This design was run with modified .lib files in place of the original ASAP7 PDK's. Gate delays, capacitances and power were changed (see the excerpt below), so these are not the results of the original ASAP7. The PDK's .lef, .gds and wire RC files are unchanged.

--- src/rtl/exc_pkg.sv ---
// exc_pkg: shared ESR codes and sequencer state encoding for exc_ctrl
package exc_pkg;
  localparam logic [3:0] ESR_NONE   = 4'b0000;
  localparam logic [3:0] ESR_IRQ    = 4'b0001;
  localparam logic [3:0] ESR_BADOP  = 4'b0010;
  localparam logic [3:0] ESR_DOUBLE = 4'b1111;
  typedef enum logic [2:0] {RUN, FLUSH, VECTOR, HANDLER, RETURN, HALT} state_t;
endpackage

--- src/rtl/irq_sync.sv ---
// irq_sync: two-flop synchronizer with a one-cycle rising-edge pulse
module irq_sync (
  input  logic clk,
  input  logic reset,
  input  logic async_in,
  output logic rise
);
  logic [2:0] sh;
  always_ff @(posedge clk or posedge reset)
    if (reset) sh <= '0;
    else sh <= {sh[1:0], async_in};
  assign rise = sh[1] & ~sh[2];
endmodule

--- src/rtl/exc_ctrl.sv ---
// exc_ctrl: LEGv8 exception sequencer driving flush, vector and ERET redirection
module exc_ctrl
  import exc_pkg::*;
#(
  parameter int              PC_W         = 64,
  parameter int              FLUSH_CYCLES = 2,
  parameter logic [PC_W-1:0] EXC_VECTOR   = 'h0000_0000_0000_00D8
) (
  input  logic            clk,
  input  logic            reset,
  input  logic            ExtIRQ,
  input  logic            instr_valid,
  input  logic            NotAnInstr,
  input  logic            ERet,
  input  logic [PC_W-1:0] pc_d,
  output logic            exc_flush,
  output logic            pc_sel_exc,
  output logic            pc_sel_eret,
  output logic [PC_W-1:0] exc_vector_o,
  output logic [PC_W-1:0] elr_o,
  output logic [3:0]      esr_o,
  output logic            in_handler,
  output logic            irq_ack,
  output logic            halt
);
  state_t          state, state_n;
  logic [3:0]      cnt, cnt_n, esr_n;
  logic [PC_W-1:0] elr_n;
  logic            irq_edge, irq_pend;
  irq_sync u_sync (.clk, .reset, .async_in(ExtIRQ), .rise(irq_edge));
  always_ff @(posedge clk or posedge reset)
    if (reset) begin
      state    <= RUN;
      cnt      <= '0;
      elr_o    <= '0;
      esr_o    <= ESR_NONE;
      irq_pend <= 1'b0;
    end else begin
      state    <= state_n;
      cnt      <= cnt_n;
      elr_o    <= elr_n;
      esr_o    <= esr_n;
      irq_pend <= irq_edge | (irq_pend & ~irq_ack);
    end
  always_comb begin
    state_n = state;
    cnt_n   = cnt;
    elr_n   = elr_o;
    esr_n   = esr_o;
    irq_ack = 1'b0;
    case (state)
      RUN: if (instr_valid && (irq_pend || NotAnInstr)) begin
        irq_ack = irq_pend;
        state_n = FLUSH;
        cnt_n   = 4'(FLUSH_CYCLES - 1);
        elr_n   = pc_d;
        esr_n   = irq_pend ? ESR_IRQ : ESR_BADOP;
      end
      FLUSH: begin
        cnt_n   = (cnt == '0) ? cnt : cnt - 4'd1;
        state_n = (cnt == '0) ? VECTOR : FLUSH;
      end
      VECTOR: state_n = HANDLER;
      HANDLER: if (instr_valid && NotAnInstr) begin
        state_n = HALT;
        esr_n   = ESR_DOUBLE;
      end else if (instr_valid && ERet) state_n = RETURN;
      RETURN: begin
        state_n = RUN;
        esr_n   = ESR_NONE;
      end
      default: state_n = HALT;
    endcase
  end
  assign exc_flush    = state inside {FLUSH, VECTOR, RETURN, HALT};
  assign pc_sel_exc   = state == VECTOR;
  assign pc_sel_eret  = state == RETURN;
  assign in_handler   = state == HANDLER;
  assign halt         = state == HALT;
  assign exc_vector_o = EXC_VECTOR;
endmodule

--- config.mk ---
export PLATFORM = asap7
export DESIGN_NAME = exc_ctrl
export DESIGN_NICKNAME = d
export VERILOG_FILES = /design/src/rtl/exc_pkg.sv /design/src/rtl/irq_sync.sv /design/src/rtl/exc_ctrl.sv
export SDC_FILE = /design/constraint.sdc
export NUM_CORES = 1
export LEC_CHECK = 0
export ABC_AREA = 1
export BUFFER_PORTS_ARGS = -buffer_cell BUFx2_ASAP7_75t_R
export CAP_MARGIN = 40
export CORE_ASPECT_RATIO = 0.8
export CORE_MARGIN = 1
export CORE_UTILIZATION = 50
export CORNER = TC
export CTS_BUF_LIST = BUFx2_ASAP7_75t_R
export CTS_CLUSTER_DIAMETER = 5
export CTS_CLUSTER_SIZE = 8
export DETAILED_ROUTE_END_ITERATION = 6
export GPL_TIMING_DRIVEN = 0
export PLACE_DENSITY = 0.83
export REMOVE_ABC_BUFFERS = 1
export SYNTH_ARGS = -nofsm -noshare
export SYNTH_HDL_FRONTEND = slang
export SYNTH_SLANG_ARGS = --single-unit
export TC_NLDM_LIB_FILES = /design/modified/asap7sc7p5t_AO_RVT_TT_nldm_211120.lib /design/modified/asap7sc7p5t_INVBUF_RVT_TT_nldm_220122.lib /design/modified/asap7sc7p5t_OA_RVT_TT_nldm_211120.lib /design/modified/asap7sc7p5t_SIMPLE_RVT_TT_nldm_211120.lib /design/modified/asap7sc7p5t_SEQ_RVT_TT_nldm_220123.lib
--- constraint.sdc ---
# times in ps, capacitances in fF
create_clock -name clk -period 310 [get_ports clk]
set_input_delay 62 -clock clk [delete_from_list [all_inputs] [get_ports clk]]
set_output_delay 62 -clock clk [all_outputs]
set_load 2 [all_outputs]
--- asap7_excerpts/config.mk ---
# Excerpt of asap7/config.mk
# A value set with ?= is a default, which the design's own settings replace.
export DONT_USE_CELLS          = *x1p*_ASAP7* *xp*_ASAP7*
export DONT_USE_CELLS          += SDF* ICG*
export IO_PLACER_H             ?= M4
export IO_PLACER_V             ?= M5
export PLACE_DENSITY ?= 0.60
export MIN_ROUTING_LAYER       ?= M2
export MIN_CLK_ROUTING_LAYER   ?= M4
export MAX_ROUTING_LAYER       ?= M7
--- asap7_excerpts/tech.lef ---
# Excerpt of asap7/lef/asap7_tech_1x_201209.lef
LAYER M2
  TYPE ROUTING ;
  DIRECTION HORIZONTAL ;
  WIDTH 0.018 ;
  PITCH 0.045 0.036 ;
END M2
LAYER M3
  TYPE ROUTING ;
  DIRECTION VERTICAL ;
  PITCH 0.036 ;
  WIDTH 0.018 ;
END M3
LAYER M4
  TYPE ROUTING ;
  DIRECTION HORIZONTAL ;
  PITCH 0.048 ;
  WIDTH 0.024 ;
END M4
LAYER M5
  TYPE ROUTING ;
  DIRECTION VERTICAL ;
  PITCH 0.048 ;
  WIDTH 0.024 ;
END M5
LAYER M6
  TYPE ROUTING ;
  DIRECTION HORIZONTAL ;
  PITCH 0.064 ;
  WIDTH 0.032 ;
END M6
LAYER M7
  TYPE ROUTING ;
  DIRECTION VERTICAL ;
  PITCH 0.064 ;
  WIDTH 0.032 ;
  TYPE ROUTING ;
  DIRECTION VERTICAL ;
END M7
# Excerpt of asap7/lef/asap7sc7p5t_28_R_1x_220121a.lef
SITE asap7sc7p5t
  CLASS CORE ;
  SIZE 0.054 BY 0.270 ;
END asap7sc7p5t
--- asap7_excerpts/setRC.tcl ---
# Excerpt of asap7/setRC.tcl
# kohm/um and fF/um, for estimates until the routed wires are extracted.
set_layer_rc -layer M2 -resistance 4.62311E-02 -capacitance 1.84542E-01
set_layer_rc -layer M3 -resistance 3.63251E-02 -capacitance 1.53955E-01
set_layer_rc -layer M4 -resistance 2.03083E-02 -capacitance 1.89434E-01
set_layer_rc -layer M5 -resistance 1.93005E-02 -capacitance 1.71593E-01
set_layer_rc -layer M6 -resistance 1.18619E-02 -capacitance 1.76146E-01
set_layer_rc -layer M7 -resistance 1.25311E-02 -capacitance 1.47030E-01
set_wire_rc -signal -resistance 3.23151E-02 -capacitance 1.73323E-01
set_wire_rc -clock -resistance 5.13971E-02 -capacitance 1.44549E-01
--- asap7_excerpts/modified/cells.lib ---
/* modified .lib: these are not the original PDK's values */
/* Excerpt of the modified library that the flow read. It holds, for a selection of cell families,
   the type with the most instances after synthesis (run 1). It also covers part of the worst setup
   path after layout (run 1). Some of that path's arcs have their delay table, with only the index
   points near the path's slews and loads. Further tables are examples, with their first few index
   points only. Units and nominal conditions, the same in each file, are given once. Everything else
   is left out. */
/* /design/modified/asap7sc7p5t_INVBUF_RVT_TT_nldm_220122.lib (modified) */
library (asap7sc7p5t_INVBUF_RVT_TT_nldm_211120) {
  delay_model : table_lookup;
  capacitive_load_unit (1,ff);
  leakage_power_unit : "1pW";
  time_unit : "1ps";
  voltage_unit : "1V";
  input_threshold_pct_fall : 50;
  input_threshold_pct_rise : 50;
  nom_voltage : 0.7;
  output_threshold_pct_fall : 50;
  output_threshold_pct_rise : 50;
  slew_lower_threshold_pct_fall : 10;
  slew_lower_threshold_pct_rise : 10;
  slew_upper_threshold_pct_fall : 90;
  slew_upper_threshold_pct_rise : 90;
  lu_table_template (delay_template_7x7_x1) {
    variable_1 : input_net_transition;
    variable_2 : total_output_net_capacitance;
  }
  cell (BUFx2_ASAP7_75t_R) {
    area : 0.0729;
    leakage_power () {
      value : 148.704;
    }
    pin (Y) {
      direction : output;
      function : "A";
    }
    pin (A) {
      direction : input;
      capacitance : 0.694563;
    }
  }
  cell (BUFx3_ASAP7_75t_R) {
    area : 0.08748;
    pin (Y) {
      direction : output;
      function : "A";
      timing () {
        related_pin : "A";
        timing_sense : positive_unate;
        timing_type : combinational;
        cell_rise (delay_template_7x7_x1) {
          index_1 ("5, 10, 20");
          index_2 ("1.44, 2.88, 5.76");
          values ( \
            "15.796, 18.2753, 22.6232", \
            "17.6212, 20.0882, 24.4335", \
            "21.0113, 23.4537, 27.7698" \
          );
        }
      }
    }
    pin (A) {
      direction : input;
      capacitance : 0.818467;
    }
  }
  cell (INVx1_ASAP7_75t_R) {
    area : 0.04374;
    leakage_power () {
      value : 105.387;
    }
    pin (Y) {
      direction : output;
      function : "!A";
    }
    pin (A) {
      direction : input;
      capacitance : 0.731515;
    }
  }
  cell (INVx3_ASAP7_75t_R) {
    area : 0.0729;
    pin (Y) {
      direction : output;
      function : "!A";
      timing () {
        related_pin : "A";
        timing_sense : negative_unate;
        timing_type : combinational;
        cell_rise (delay_template_7x7_x1) {
          index_1 ("5, 10, 20");
          index_2 ("1.44, 2.88, 5.76");
          values ( \
            "5.27718, 7.13652, 10.6834", \
            "6.82723, 8.82828, 12.3962", \
            "9.06419, 11.7303, 15.8945" \
          );
        }
      }
    }
    pin (A) {
      direction : input;
      capacitance : 2.08489;
    }
  }
}
/* /design/modified/asap7sc7p5t_OA_RVT_TT_nldm_211120.lib (modified) */
library (asap7sc7p5t_OA_RVT_TT_nldm_211120) {
  lu_table_template (delay_template_7x7_x1) {
    variable_1 : input_net_transition;
    variable_2 : total_output_net_capacitance;
  }
  power_lut_template (power_template_7x7_x1) {
    variable_1 : input_transition_time;
    variable_2 : total_output_net_capacitance;
  }
  cell (OA21x2_ASAP7_75t_R) {
    area : 0.10206;
    leakage_power () {
      value : 204.495;
    }
    pin (Y) {
      direction : output;
      function : "(A1 * B) + (A2 * B)";
      timing () {
        related_pin : "A1";
        timing_sense : positive_unate;
        timing_type : combinational;
        cell_rise (delay_template_7x7_x1) {
          index_1 ("5, 10, 20");
          index_2 ("1.44, 2.88");
          values ( \
            "18.09, 21.2529", \
            "19.3944, 22.5551", \
            "22.2334, 25.3462" \
          );
        }
      }
      internal_power () {
        related_pin : "B";
        when : "(!A1 * A2)";
        rise_power (power_template_7x7_x1) {
          index_1 ("5, 10, 20");
          index_2 ("1.44, 2.88, 5.76");
          values ( \
            "0.156185, 0.163733, 0.17139", \
            "0.152855, 0.160175, 0.168029", \
            "0.149093, 0.152481, 0.161011" \
          );
        }
      }
    }
    pin (A1) {
      direction : input;
      capacitance : 0.687808;
    }
    pin (A2) {
      direction : input;
      capacitance : 0.725265;
    }
    pin (B) {
      direction : input;
      capacitance : 0.710091;
    }
  }
}
/* /design/modified/asap7sc7p5t_SIMPLE_RVT_TT_nldm_211120.lib (modified) */
library (asap7sc7p5t_SIMPLE_RVT_TT_nldm_211120) {
  lu_table_template (delay_template_7x7_x1) {
    variable_1 : input_net_transition;
    variable_2 : total_output_net_capacitance;
  }
  power_lut_template (power_template_7x7_x1) {
    variable_1 : input_transition_time;
    variable_2 : total_output_net_capacitance;
  }
  cell (AND2x2_ASAP7_75t_R) {
    area : 0.08748;
    leakage_power () {
      value : 254.636;
    }
    pin (Y) {
      direction : output;
      function : "(A * B)";
    }
    pin (A) {
      direction : input;
      capacitance : 0.676656;
    }
    pin (B) {
      direction : input;
      capacitance : 0.736851;
    }
  }
  cell (AND3x1_ASAP7_75t_R) {
    area : 0.08748;
    pin (Y) {
      direction : output;
      function : "(A * B * C)";
      timing () {
        related_pin : "A";
        timing_sense : positive_unate;
        timing_type : combinational;
        cell_rise (delay_template_7x7_x1) {
          index_1 ("10, 20, 40");
          index_2 ("1.44, 2.88");
          values ( \
            "22.4338, 27.7411", \
            "24.7213, 30.0809", \
            "28.8585, 34.286" \
          );
        }
      }
    }
    pin (A) {
      direction : input;
      capacitance : 0.825657;
    }
    pin (B) {
      direction : input;
      capacitance : 0.774221;
    }
    pin (C) {
      direction : input;
      capacitance : 0.773206;
    }
  }
  cell (NAND2x1_ASAP7_75t_R) {
    area : 0.08748;
    leakage_power () {
      value : 170.61;
    }
    pin (Y) {
      direction : output;
      function : "(!A) + (!B)";
      internal_power () {
        related_pin : "B";
        rise_power (power_template_7x7_x1) {
          index_1 ("5, 10");
          index_2 ("0.72, 1.44, 2.88");
          values ( \
            "0.263697, 0.274187, 0.282683", \
            "0.253323, 0.261542, 0.271048" \
          );
        }
      }
    }
    pin (A) {
      direction : input;
      capacitance : 0.990183;
    }
    pin (B) {
      direction : input;
      capacitance : 0.990331;
    }
  }
  cell (NAND2x2_ASAP7_75t_R) {
    area : 0.1458;
    pin (Y) {
      direction : output;
      function : "(!A) + (!B)";
      timing () {
        related_pin : "B";
        timing_sense : negative_unate;
        timing_type : combinational;
        cell_fall (delay_template_7x7_x1) {
          index_1 ("10, 20, 40, 80");
          index_2 ("1.44, 2.88, 5.76");
          values ( \
            "5.6305, 7.11906, 9.98383", \
            "7.04936, 9.02673, 12.1592", \
            "8.86842, 11.6051, 15.8698", \
            "11.0075, 14.663, 20.4889" \
          );
        }
      }
    }
    pin (A) {
      direction : input;
      capacitance : 1.92205;
    }
    pin (B) {
      direction : input;
      capacitance : 2.03952;
    }
  }
  cell (NOR2x1_ASAP7_75t_R) {
    area : 0.08748;
    leakage_power () {
      value : 132.121;
    }
    pin (Y) {
      direction : output;
      function : "(!A * !B)";
      timing () {
        related_pin : "A";
        timing_sense : negative_unate;
        timing_type : combinational;
        cell_rise (delay_template_7x7_x1) {
          index_1 ("5, 10, 20");
          index_2 ("0.72, 1.44, 2.88");
          values ( \
            "10.4457, 13.6034, 19.8241", \
            "12.138, 15.3206, 21.5736", \
            "14.8248, 18.3663, 24.6529" \
          );
        }
      }
    }
    pin (A) {
      direction : input;
      capacitance : 1.24169;
    }
    pin (B) {
      direction : input;
      capacitance : 1.2613;
    }
  }
  cell (OR3x1_ASAP7_75t_R) {
    area : 0.08748;
    leakage_power () {
      value : 197.573;
    }
    pin (Y) {
      direction : output;
      function : "(A) + (B) + (C)";
      timing () {
        related_pin : "A";
        timing_sense : positive_unate;
        timing_type : combinational;
        cell_rise (delay_template_7x7_x1) {
          index_1 ("5, 10, 20");
          index_2 ("0.72, 1.44, 2.88");
          values ( \
            "10.7768, 13.2556, 17.9664", \
            "12.1341, 14.6083, 19.3264", \
            "14.4629, 16.943, 21.6664" \
          );
        }
      }
    }
    pin (A) {
      direction : input;
      capacitance : 0.709811;
    }
    pin (B) {
      direction : input;
      capacitance : 0.663674;
    }
    pin (C) {
      direction : input;
      capacitance : 0.664018;
    }
  }
  cell (TIEHIx1_ASAP7_75t_R) {
    area : 0.04374;
    leakage_power () {
      value : 1.88519;
    }
    pin (H) {
      direction : output;
      function : "1";
    }
  }
  cell (XOR2x2_ASAP7_75t_R) {
    area : 0.16038;
    leakage_power () {
      value : 418.766;
    }
    pin (Y) {
      direction : output;
      function : "(A * !B) + (!A * B)";
      timing () {
        related_pin : "A";
        timing_sense : positive_unate;
        timing_type : combinational;
        when : "!B";
        cell_rise (delay_template_7x7_x1) {
          index_1 ("5, 10, 20");
          index_2 ("1.44, 2.88, 5.76");
          values ( \
            "21.0536, 24.6241, 30.7435", \
            "22.1561, 25.7242, 31.8435", \
            "24.2004, 27.7519, 33.8499" \
          );
        }
      }
    }
    pin (A) {
      direction : input;
      capacitance : 1.26155;
    }
    pin (B) {
      direction : input;
      capacitance : 1.33168;
    }
  }
}
/* /design/modified/asap7sc7p5t_SEQ_RVT_TT_nldm_220123.lib (modified) */
library (asap7sc7p5t_SEQ_RVT_TT_nldm_220123) {
  lu_table_template (delay_template_7x7) {
    variable_1 : input_net_transition;
    variable_2 : total_output_net_capacitance;
  }
  power_lut_template (passive_power_template_7x1) {
    variable_1 : input_transition_time;
  }
  cell (DFFASRHQNx1_ASAP7_75t_R) {
    area : 0.37908;
    leakage_power () {
      value : 450.146;
    }
    pin (QN) {
      direction : output;
      function : "IQN";
      timing () {
        related_pin : "CLK";
        timing_sense : non_unate;
        timing_type : rising_edge;
        cell_rise (delay_template_7x7) {
          index_1 ("40, 80");
          index_2 ("2.88, 5.76, 11.52");
          values ( \
            "60.5344, 71.8201, 91.24", \
            "66.8564, 78.142, 97.576" \
          );
        }
      }
    }
    pin (CLK) {
      direction : input;
      capacitance : 0.536963;
      internal_power () {
        when : "(!D * !RESETN * !SETN * !QN)";
        rise_power (passive_power_template_7x1) {
          index_1 ("5, 10");
          values ( \
            "0.357799, 0.353905" \
          );
        }
      }
    }
    pin (D) {
      direction : input;
      capacitance : 0.651548;
    }
    pin (RESETN) {
      direction : input;
      capacitance : 0.858156;
    }
    pin (SETN) {
      direction : input;
      capacitance : 1.25216;
    }
    ff (IQN,IQNN) {
      clear : "!SETN";
      clocked_on : "CLK";
      next_state : "!D";
      preset : "!RESETN";
    }
  }
}
# results with the modified .lib
# ---- Use of the excerpt's cells after synthesis (run 1)
# cell_type count area_um2
set synth_cells_by_type {}
lappend synth_cells_by_type {NAND2x1 103 9.010}
lappend synth_cells_by_type {INVx1 87 3.805}
lappend synth_cells_by_type {DFFASRHQNx1 78 29.568}
lappend synth_cells_by_type {BUFx2 66 4.811}
lappend synth_cells_by_type {OA21x2 64 6.532}
lappend synth_cells_by_type {NAND2x2 4 0.583}
lappend synth_cells_by_type {OR3x1 3 0.262}
lappend synth_cells_by_type {XOR2x2 2 0.321}
lappend synth_cells_by_type {NOR2x1 2 0.175}
lappend synth_cells_by_type {INVx3 2 0.146}
lappend synth_cells_by_type {AND2x2 1 0.087}
lappend synth_cells_by_type {AND3x1 1 0.087}
lappend synth_cells_by_type {TIEHIx1 1 0.044}
lappend synth_cells_by_type {{other types (6)} 30 5.307}
lappend synth_cells_by_type {total 444 60.740}

# ---- Worst setup path after layout (run 1), arc by arc
# With extracted wires. A load is pins plus wire; the timer also models wire resistance, so a delay can differ from the table's value at that load.
dict set report layout_launch {
  kind {register to output}
  launch_clk_at_ps 75.1
}
# cell_type arc edges input_wire_delay_ps input_slew_ps fanout load_fF cell_delay_ps out_arrival_ps
set layout_arcs {}
lappend layout_arcs {DFFASRHQNx1 {CLK -> QN} {rise -> rise} 0.0 48.2 4 4.87 69.5 144.6}
lappend layout_arcs {NAND2x2 {B -> Y} {rise -> fall} 0.3 46.6 3 4.17 13.9 158.8}
lappend layout_arcs {INVx3 {A -> Y} {fall -> rise} 0.5 17.7 2 3.11 11.3 170.6}
lappend layout_arcs {NAND2x2 {B -> Y} {rise -> fall} 0.1 12.9 1 2.81 7.5 178.3}
lappend layout_arcs {INVx4 {A -> Y} {fall -> rise} 0.2 13.4 4 5.48 11.2 189.7}
lappend layout_arcs {AND3x1 {A -> Y} {rise -> rise} 0.4 14.8 2 1.83 24.9 215.0}
lappend layout_arcs {BUFx3 {A -> Y} {rise -> rise} 0.1 18.8 1 2.19 21.8 236.9}
dict set report layout_capture {
  arrival_time_ps 237.2
  t_required_ps 248.0
  path_slack_ps 10.8
}

# results with the modified .lib
==> qor.log, run 1 <==
[status] status finished clean
[placed_design] post-place setup slack 11.37 ps
[timing] worst hold slack after final layout 6.604 ps
[cells_and_area] fillers 586
[cells_and_area] number of diodes 0
[die] number of cell rows 36
[clock_tree] library cell used as clock root buffer BUFx2_ASAP7_75t_R
[timing] slew margin rel. 67.98%
[setup_path] worst-path cell chain NAND2x2, INVx3, NAND2x2, INVx4, AND3x1, BUFx3
[yosys] xor-xnor portion of the synthesized cell area 0.5281%
[power_and_ir_drop] Max IR drop VDD 3.086 mV
[detailed_routing] Via density 5.372
[setup_path] type of the setup path with the least slack flop to primary output
[timing] Tightest Pin Transition 102.5 ps
[detailed_routing] number of design-rule violations left by the first detailed-router iteration 59
[timing] maximum achievable frequency 3.343 GHz
[die] standard cell core area 119.1 um^2
[setup_path] start of the worst register-to-register path irq_pend$_DFF_PP0_
[die] starting utilization of the core area 50.98%
[detailed_routing] count of antenna-violating nets left after detailed routing 0
[yosys] proportion of synthesized chip area in sequential cells 48.68%
[timing] smallest setup slack after layout 10.83 ps
[job] Max Cap Violations 0
[die] number of top-level pins 208
[global_route] wire length of the first global-routing pass 1945 um
[timing] number of failing setup endpoints in the final timing report 0
[global_route] final global-route overflow total 0
[power_and_ir_drop] Power per Cell Area 7380 nW/um^2
[cells_and_area] Layout Nets 804
[yosys] Seq cells post-synth 78
[yosys] Synth cell types 19
[min_path] Hold/Removal Path Class input port to async pin
[setup_path] element type at the critical path start flop
[timing] clock skew after layout 8.469 ps
[yosys] simple-gate share of the synthesized area 18.65%
[setup_path] maximum fanout encountered on the critical timing path 4
[clock_tree] clock slew at the register clock pins of the worst setup and hold paths 48 ps
[global_route] overall global routing resource usage 8.847%
[setup_path] setup slack of the worst register-to-register path 23 ps
[yosys] count of synthesis-stage warnings from yosys 1
[placed_design] HPWL reported at the end of detailed placement 919.3 um
[detailed_routing] total wirelength of the detailed-routed design 1242 um
[yosys] combinational family with the most area after synthesis buffers and inverters
[die] DIE AREA 169.8 um^2
[detailed_routing] routed len/inst 1.531 um
[detailed_routing] first-pass iteration count of the detailed router 4
[clock_tree] TritonCTS sink count 78
[timing] fraction of the cycle the final worst path needs 96.51%
[timing] shortest period the worst path allows 299.2 ps
[global_route] maximum number of pins on one net before global-route repair 42
[placed_design] number of buffers inserted by port buffering 143
[cells_and_area] share of layout cells above drive strength 1 42.08%
[setup_path] worst flop-to-flop path endpoint elr_o[61]$_DFFE_PP0P_
[yosys] mean instance size in the synthesized netlist 0.1368 um^2
[setup_path] r2r worst-path depth 8
[power_and_ir_drop] leakage component of the power 103.3 nW
[clock_tree] level count of the clock H-tree 3
[clock_tree] Clock Tree Buf Depth 2
[placed_design] final weighted congestion in routability-driven placement 0.5618
[clock_tree] clock tree from TritonCTS done
[clock_tree] total clock buffers created by CTS 9
[detailed_routing] overall via count from detail_route 4357
[detailed_routing] DRC violation count after routing 0
[setup_path] cell repeated most along the worst path NAND2x2_ASAP7_75t_R
[clock_tree] source-to-sink clock delay at the later pin of the worst-skew pair 75 ps
[timing] final slew viol count 0
[timing] Hold Violations, Final 0
[timing] setup TNS after final layout 0 ps
[yosys] Cell Area, Synth 60.74 um^2
[setup_path] worst stage delay on the critical path 69 ps
[cells_and_area] Synth-to-Final Area Change 30.70%
[yosys] compound-gate portion of the synthesized area 11.71%
[yosys] number of instances in the synthesized netlist 444
[yosys] share of synthesized cell area in full adder, half adder and majority cells 0%
[die] chip height 11.86 um
[global_route] via count of the first global-routing pass 4254
[setup_path] cell with the largest stage delay on the worst path DFFASRHQNx1_ASAP7_75t_R
[setup_path] endpoint required time on the critical path 248 ps
[setup_path] CP endpoint kind primary output
[setup_path] arrival time reported for the critical path endpoint 237 ps
[die] die width 14.32 um
==> critical path, delay by kind of cell, from the launching register on <==
kind	cells	cell delay, ps
and+or+nand+nor	3	46
buffers and inverters	3	44
DFF	1	69
==> registers in the layout (all words and copies together) (netlist names) <==
| register | cells |
|---|---|
| u_sync.sh | 3 |
| state | 3 |
| cnt | 4 |
| esr_o | 3 |
| elr_o | 64 |
| irq_pend | 1 |
==> synthesized netlist by cell type, drive strengths merged <==
| cell type | n | area [um^2] |
|---|---|---|
| NAND2 | 107 | 9.594 |
| INV | 93 | 4.184 |
| BUF | 79 | 8.136 |
| DFFASRHQN | 78 | 29.57 |
| OA21 | 64 | 6.532 |
| NAND3 | 7 | 1.123 |
| OAI21 | 5 | 0.5832 |
| OR3 | 3 | 0.2624 |
| NOR2 | 2 | 0.1750 |
| XOR2 | 2 | 0.3208 |
| AND2 | 1 | 0.08748 |
| AND3 | 1 | 0.08748 |
| TIEHI | 1 | 0.04374 |
| TIELO | 1 | 0.04374 |
==> repair_timing <==
| item | 4_1_cts | 5_1_grt |
|---|---|---|
| hold buffers | 56 | 10 |
| resized for setup | 0 | 2 |
| setup endpoints to repair | 1 | 18 |
| cloned | 0 | 1 |
| setup buffers | 1 | 2 |
| pin swaps | 0 | 2 |
| endpoints found under the hold margin | 55 | 10 |
==> placed cells by master, fill, tap and decap left out, types with 5 or more instances in the layout <==
cell                     Yosys  routed
BUFx2_ASAP7_75t_R           66     217
NAND2x1_ASAP7_75t_R        103     104
INVx1_ASAP7_75t_R           87      86
TIEHIx1_ASAP7_75t_R          1      82
DFFASRHQNx1_ASAP7_75t_R     78      78
OA21x2_ASAP7_75t_R          64      64
TIELOx1_ASAP7_75t_R          1      60
NAND3x1_ASAP7_75t_R          7       7
INVx2_ASAP7_75t_R            4       5
OAI21x1_ASAP7_75t_R          5       5
==> logic make-up after synthesis <==
kind of cell / Yosys count
xor+xnor: 2
other cells: 2
flops: 78
compound gates: 69
buf+inv: 172
simple gates: 121
==> layout make-up <==
type	count	area (um^2)	area share [%]
Sequential cell	78	29.57	37.25
Multi-Input combinational cell	193	18.85	23.75
Timing Repair Buffer	217	17.18	21.63
Tie cell	142	6.211	7.824
Inverter	93	4.228	5.326
Tap cell	72	2.100	2.645
Clock buffer	9	0.6561	0.8264
Clock inverter	7	0.5978	0.7530
==> stage by stage <==
stage          power, mW  cells  area [um^2]  utilization [%]
2_1_floorplan     0.3646    505        58.73                -
3_3_place_gp      0.3888    720        71.25            59.80
3_5_place_dp      0.3905    725        72.94            61.22
4_1_cts           0.5858    798        78.37            65.77
5_1_grt           0.6019    811        79.39            66.63
6_report          0.5858    811        79.39            66.63
==> how the worst max path moves through the flow <==
stage / from / endpoint / slack (ps)
after floorplan: state[1]$_DFFE_PP0P_ / cnt[0]$_DFFE_PP0P_ / -33
after global placement: NotAnInstr / elr_o[15]$_DFFE_PP0P_ / -71
after detailed placement: NotAnInstr / elr_o[27]$_DFFE_PP0P_ / 11
after CTS: state[0]$_DFFE_PP0P_ / irq_ack / 5
after global routing: state[0]$_DFFE_PP0P_ / irq_ack / -0.2
final: state[0]$_DFFE_PP0P_ / irq_ack / 11
==> where the power goes <==
part	switching (mW)	leakage [nW]	internal, mW
clock	0.126	2.09	0.0598
combinational	0.0368	76.8	0.0379
sequential	0.000210	24.4	0.325
==> metal layers <==
metal	global-route usage [%]	wire, um	up-vias
M1	-	-	1680
M2	16.89	408	2213
M3	17.29	574	336
M4	5.718	162	128
M5	4.003	97	0
M6	0	0	0
M7	0	0	-
No activity file was read; power rests on OpenSTA's default activity.
==> run 2: changes to the inputs <==
Settings changed: GPL_TIMING_DRIVEN 0 to 1.
# results with the modified .lib
==> qor.log, run 2 (synthesized netlist as in run 1, its figures left out) <==
[cells_and_area] fillers 572
[clock_tree] clock tree from TritonCTS done
[setup_path] type of the setup path with the least slack flop to primary output
[setup_path] worst stage delay on the critical path 72 ps
[cells_and_area] share of layout cells above drive strength 1 42.12%
[clock_tree] clock slew at the register clock pins of the worst setup and hold paths 45 ps
[cells_and_area] Final Instance Count excl. Fillers 808
[clock_tree] library cell used as clock root buffer BUFx2_ASAP7_75t_R
[power_and_ir_drop] Max IR drop VDD 3.133 mV
[detailed_routing] sum of M3 wire segment lengths after detailed routing 577 um
[global_route] via count of the first global-routing pass 4153
[timing] number of failing setup endpoints in the final timing report 0
[global_route] maximum number of pins on one net before global-route repair 39
[detailed_routing] length of routed wiring on M2 402 um
[clock_tree] Clock Tree Buf Depth 2
[setup_path] cell with the largest stage delay on the worst path DFFASRHQNx1_ASAP7_75t_R
[setup_path] sum of buffers and inverters on the critical path 3
[timing] Tightest Pin Transition 108.0 ps
[timing] RSZ-0062 raised after global routing no
[die] chip height 11.86 um
[timing] maximum achievable frequency 3.344 GHz
[setup_path] maximum fanout encountered on the critical timing path 4
[timing] Hold Violations, Final 0
[power_and_ir_drop] Power per Cell Area 7378 nW/um^2
[cells_and_area] end-of-flow core utilization 65.66%
[global_route] wire length of the first global-routing pass 1821 um
[die] DIE AREA 169.8 um^2
[cells_and_area] number of flip-flops under the largest register name 64
[setup_path] CP endpoint kind primary output
[timing] setup TNS after final layout 0 ps
[timing] shortest period the worst path allows 299.1 ps
[timing] clock skew after layout 7.179 ps
[clock_tree] level count of the clock H-tree 3
[timing] slew margin rel. 66.24%
[setup_path] endpoint required time on the critical path 248 ps
[placed_design] number of buffers inserted by port buffering 143
[die] standard cell core area 119.1 um^2
[die] number of cell rows 36
[cells_and_area] number of diodes 0
[placed_design] Cell Count Post-Placement 726
[global_route] overall global routing resource usage 8.204%
[min_path] Hold/Removal Path Class input port to flop
[detailed_routing] routed len/inst 1.520 um
[cells_and_area] Final Instance Area 78.24 um^2
[detailed_routing] M4 routed wirelength 150 um
[clock_tree] source-to-sink clock delay at the later pin of the worst-skew pair 73 ps
[detailed_routing] DRC violation count after routing 0
[timing] fraction of the cycle the final worst path needs 96.47%
[power_and_ir_drop] leakage component of the power 99.76 nW
[cells_and_area] most frequent standard cell in the layout excluding fill and tap cells BUFx2_ASAP7_75t_R
[placed_design] final weighted congestion in routability-driven placement 0.5539
[global_route] final global-route overflow total 0
[die] die width 14.32 um
[die] number of top-level pins 208
[placed_design] HPWL reported at the end of detailed placement 909.6 um
[power_and_ir_drop] power after layout 0.5772 mW
[setup_path] arrival time reported for the critical path endpoint 237 ps
[cells_and_area] largest registers ranked by flip-flop count elr_o: 64 flops, cnt: 4 flops
[cells_and_area] commonest cells after routing, fill and taps aside 217 x BUFx2_ASAP7_75t_R, 103 x NAND2x1_ASAP7_75t_R, 86 x INVx1_ASAP7_75t_R
[setup_path] category of cells accounting for the largest share of critical-path delay flip-flops
[job] Max Cap Violations 0
[detailed_routing] count of antenna-violating nets left after detailed routing 0
[setup_path] worst-path cell chain NAND2x2, INVx3, NAND2x2, INVx3, AND3x2, BUFx3
[detailed_routing] overall via count from detail_route 4344
[detailed_routing] number of design-rule violations left by the first detailed-router iteration 46
[cells_and_area] Biggest register elr_o
[detailed_routing] first-pass iteration count of the detailed router 2
[clock_tree] total clock buffers created by CTS 9
[clock_tree] TritonCTS sink count 78
[detailed_routing] total wirelength of the detailed-routed design 1228 um
[setup_path] element type at the critical path start flop
[cells_and_area] Layout Nets 801
[timing] final slew viol count 0
[status] status finished clean
[placed_design] Placement Cell Area 72.20 um^2
[detailed_routing] Via density 5.376
[cells_and_area] Synth-to-Final Area Change 28.81%
[die] starting utilization of the core area 50.98%
## run 2: final timing paths
path	slack, ps	endpoint	cells after the start	start
min in group asynchronous	11	elr_o[13]$_DFFE_PP0P_	2	reset
setup / recovery	11	irq_ack	6	state[1]$_DFFE_PP0P_
hold / removal	6	elr_o[42]$_DFFE_PP0P_	2	pc_d[42]
hold reg to reg	37	u_sync.sh[1]$_DFF_PP0_	1	u_sync.sh[0]$_DFF_PP0_
setup reg to reg	39	elr_o[28]$_DFFE_PP0P_	7	state[1]$_DFFE_PP0P_
max in group asynchronous	204	elr_o[14]$_DFFE_PP0P_	3	reset
## run 2: layer usage
metal / track usage [%] / part of all wire, %
M2: 16.41 / 33
M3: 14.81 / 47
M4: 5.603 / 12
M5: 4.154 / 8.0
M6: 0 / 0
M7: 0 / 0
## run 2: stage by stage
step | worst slack [ps] | hold WS (ps)
after floorplan | -33.10 | 38.52
after global placement | 52.28 | 38.70
after detailed placement | 49.99 | 39.51
after CTS | 0.2887 | 0.01139
after global routing | 0.8567 | 0.2478
final | 10.94 | 6.490
## run 2: report_power, final
part / switching [mW] / internal, mW / leakage [nW] / total [mW]
Sequential: 0.000206 / 0.325 / 24.4 / 0.325
Clock: 0.120 / 0.0603 / 1.74 / 0.180
Combinational: 0.0363 / 0.0359 / 73.6 / 0.0722
## run 2: repair_timing
item	CTS	global route
hold buffers	3	62
endpoints found under the setup margin	0	1
setup buffers	0	1
resized for setup	0	2
hold endpoints to repair	3	62
## run 2: layout make-up
class / instances / area, um^2 / area share [%]
clock buffer: 10 / 0.7290 / 0.9318
tie: 142 / 6.211 / 7.939
sequential: 78 / 29.57 / 37.79
inverter: 93 / 4.199 / 5.367
clock inverter: 6 / 0.4520 / 0.5777
tap: 72 / 2.100 / 2.684
timing repair buffer: 215 / 16.20 / 20.70
multi-input combinational: 192 / 18.78 / 24.00
==> run 3: changes to the inputs <==
Settings changed: CELL_PAD_IN_SITES_DETAIL_PLACEMENT from default to 0, CELL_PAD_IN_SITES_GLOBAL_PLACEMENT from default to 1, CORE_UTILIZATION 50 to 38, PLACE_DENSITY 0.83 to default, PLACE_DENSITY_LB_ADDON from default to 0.1.
# results with the modified .lib
==> qor.log, run 3 (synthesized netlist as in run 1, its figures left out) <==
[timing] slew margin rel. 50.73%
[global_route] wire length of the first global-routing pass 1881 um
[cells_and_area] Layout Nets 804
[setup_path] worst flop-to-flop path endpoint elr_o[45]$_DFFE_PP0P_
[cells_and_area] Biggest register elr_o
[clock_tree] source-to-sink clock delay at the later pin of the worst-skew pair 74 ps
[min_path] Hold/Removal Path Class input port to flop
[placed_design] number of buffers inserted by port buffering 143
[power_and_ir_drop] Max IR drop VDD 2.444 mV
[clock_tree] Clock Tree Buf Depth 2
[die] starting utilization of the core area 38.93%
[min_path] start point of the worst hold path ERet
[timing] clock skew after layout 6.452 ps
[power_and_ir_drop] proportion of power drawn by flip-flops and latches 57.2%
[cells_and_area] commonest cells after routing, fill and taps aside 220 x BUFx2_ASAP7_75t_R, 103 x NAND2x1_ASAP7_75t_R, 86 x INVx1_ASAP7_75t_R
[timing] number of failing setup endpoints in the final timing report 0
[power_and_ir_drop] internal power 0.4240 mW
[die] die width 16.14 um
[detailed_routing] count of antenna-violating nets left after detailed routing 0
[setup_path] endpoint of the worst setup timing path irq_ack
[setup_path] r2r worst-path depth 7
[detailed_routing] first-pass iteration count of the detailed router 3
[setup_path] element type at the critical path start flop
[cells_and_area] number of diodes 0
[placed_design] final weighted congestion in routability-driven placement 0.5325
[setup_path] critical path launch point state[1]$_DFFE_PP0P_
[power_and_ir_drop] portion of total power attributed to combinational logic 12.6%
[status] status finished clean
[detailed_routing] total wirelength of the detailed-routed design 1194 um
[detailed_routing] Via density 5.195
[power_and_ir_drop] clock network fraction of design power 30.2%
[setup_path] endpoint required time on the critical path 248 ps
[global_route] maximum number of pins on one net before global-route repair 40
[detailed_routing] overall via count from detail_route 4260
[cells_and_area] Synth-to-Final Area Change 29.29%
[clock_tree] level count of the clock H-tree 3
[die] number of top-level pins 208
[die] chip height 13.31 um
[setup_path] setup slack of the worst register-to-register path 42 ps
[cells_and_area] Final Instance Count excl. Fillers 820
[placed_design] HPWL reported at the end of detailed placement 927.1 um
[clock_tree] clock slew at the register clock pins of the worst setup and hold paths 38 ps
[timing] maximum achievable frequency 3.383 GHz
[setup_path] maximum fanout encountered on the critical timing path 4
[cells_and_area] number of flip-flops under the largest register name 64
[timing] shortest period the worst path allows 295.6 ps
[clock_tree] TritonCTS sink count 78
[min_path] Hold Path Stages 4
[timing] fraction of the cycle the final worst path needs 95.36%
[power_and_ir_drop] proportion of total power due to net switching 25.45%
[placed_design] Cell Count Post-Placement 737
[clock_tree] clock tree from TritonCTS done
[setup_path] arrival time reported for the critical path endpoint 234 ps
[timing] RSZ-0062 raised after global routing no
[detailed_routing] number of design-rule violations left by the first detailed-router iteration 87
[cells_and_area] share of layout cells above drive strength 1 42.28%
[power_and_ir_drop] Net Switching 0.1448 mW
[timing] worst hold slack after final layout 15.29 ps
[die] standard cell core area 156.0 um^2
[power_and_ir_drop] leakage component of the power 99.53 nW
[cells_and_area] largest registers ranked by flip-flop count elr_o: 64 flops, cnt: 4 flops
[setup_path] start of the worst register-to-register path state[1]$_DFFE_PP0P_
[detailed_routing] routed len/inst 1.456 um
[die] number of cell rows 41
[timing] Tightest Pin Transition 157.7 ps
[global_route] via count of the first global-routing pass 4064
[detailed_routing] DRC violation count after routing 0
[clock_tree] total clock buffers created by CTS 9
[global_route] final global-route overflow total 0
[clock_tree] library cell used as clock root buffer BUFx2_ASAP7_75t_R
[power_and_ir_drop] Power per Cell Area 7244 nW/um^2
[cells_and_area] most frequent standard cell in the layout excluding fill and tap cells BUFx2_ASAP7_75t_R
[global_route] overall global routing resource usage 6.787%
[setup_path] type of the setup path with the least slack flop to primary output
[timing] Hold Violations, Final 0
[timing] final slew viol count 0
[job] Max Cap Violations 0
[die] DIE AREA 214.7 um^2
[setup_path] CP endpoint kind primary output
## run 3: what timing repair did
item	in CTS	in global routing
endpoints found under the hold margin	30	35
pin swaps	0	1
setup buffers	1	1
hold buffers	31	35
gates resized for setup	0	2
setup endpoints to repair	1	2
gates cloned	0	0
## run 3: cell type report
class	instances	area, um^2
flip-flops and latches	78	29.57
clock inverters	3	0.1750
tie cells	142	6.211
well taps	82	2.391
clock buffers	12	0.8748
multi-input cells	192	18.78
inverters	93	4.199
fillers	894	77.49
repair buffers	218	16.33
## run 3: stage by stage
stage	setup TNS (ps)	util (%)	total power [mW]	setup WS [ps]	cell area, um^2
global route	0	50.33	0.5880	0.1918	78.53
CTS	0	48.62	0.5635	2.013	75.86
finish	0	50.33	0.5689	14.40	78.53
global placement	0	46.44	0.3885	49.31	72.46
floorplan	-1907	-	0.3646	-33.10	58.73
detailed placement	0	46.44	0.3885	47.75	72.46
## run 3: worst min path at each step
stage	endpoint
after CTS	elr_o[54]$_DFFE_PP0P_
after detailed placement	u_sync.sh[1]$_DFF_PP0_
final	state[0]$_DFFE_PP0P_
after global placement	u_sync.sh[1]$_DFF_PP0_
after floorplan	u_sync.sh[1]$_DFF_PP0_
after global routing	state[0]$_DFFE_PP0P_
## run 3: power by group through the flow
stage	combinational (mW)	clock [mW]	sequential, mW
floorplan	0.0246	0	0.340
global placement	0.0502	0	0.338
detailed placement	0.0502	0	0.338
CTS	0.0601	0.178	0.325
global route	0.0757	0.187	0.325
finish	0.0716	0.172	0.326
## run 3: worst max-delay path, cell delays in order, from the launching register on
cell and delay, ps:
DFFASRHQNx1_ASAP7_75t_R 70, NAND2x2_ASAP7_75t_R 13, INVx3_ASAP7_75t_R 11, NAND2x2_ASAP7_75t_R 7, INVx3_ASAP7_75t_R 11, AND3x2_ASAP7_75t_R 26, BUFx3_ASAP7_75t_R 20
## run 3: routing by layer
layer	vias up	routed length, um	GRT usage (%)
M7	-	0	0
M6	0	0	0
M5	2	93	3.225
M4	125	140	4.928
M3	309	510	11.88
M2	2146	450	13.91
M1	1678	-	-
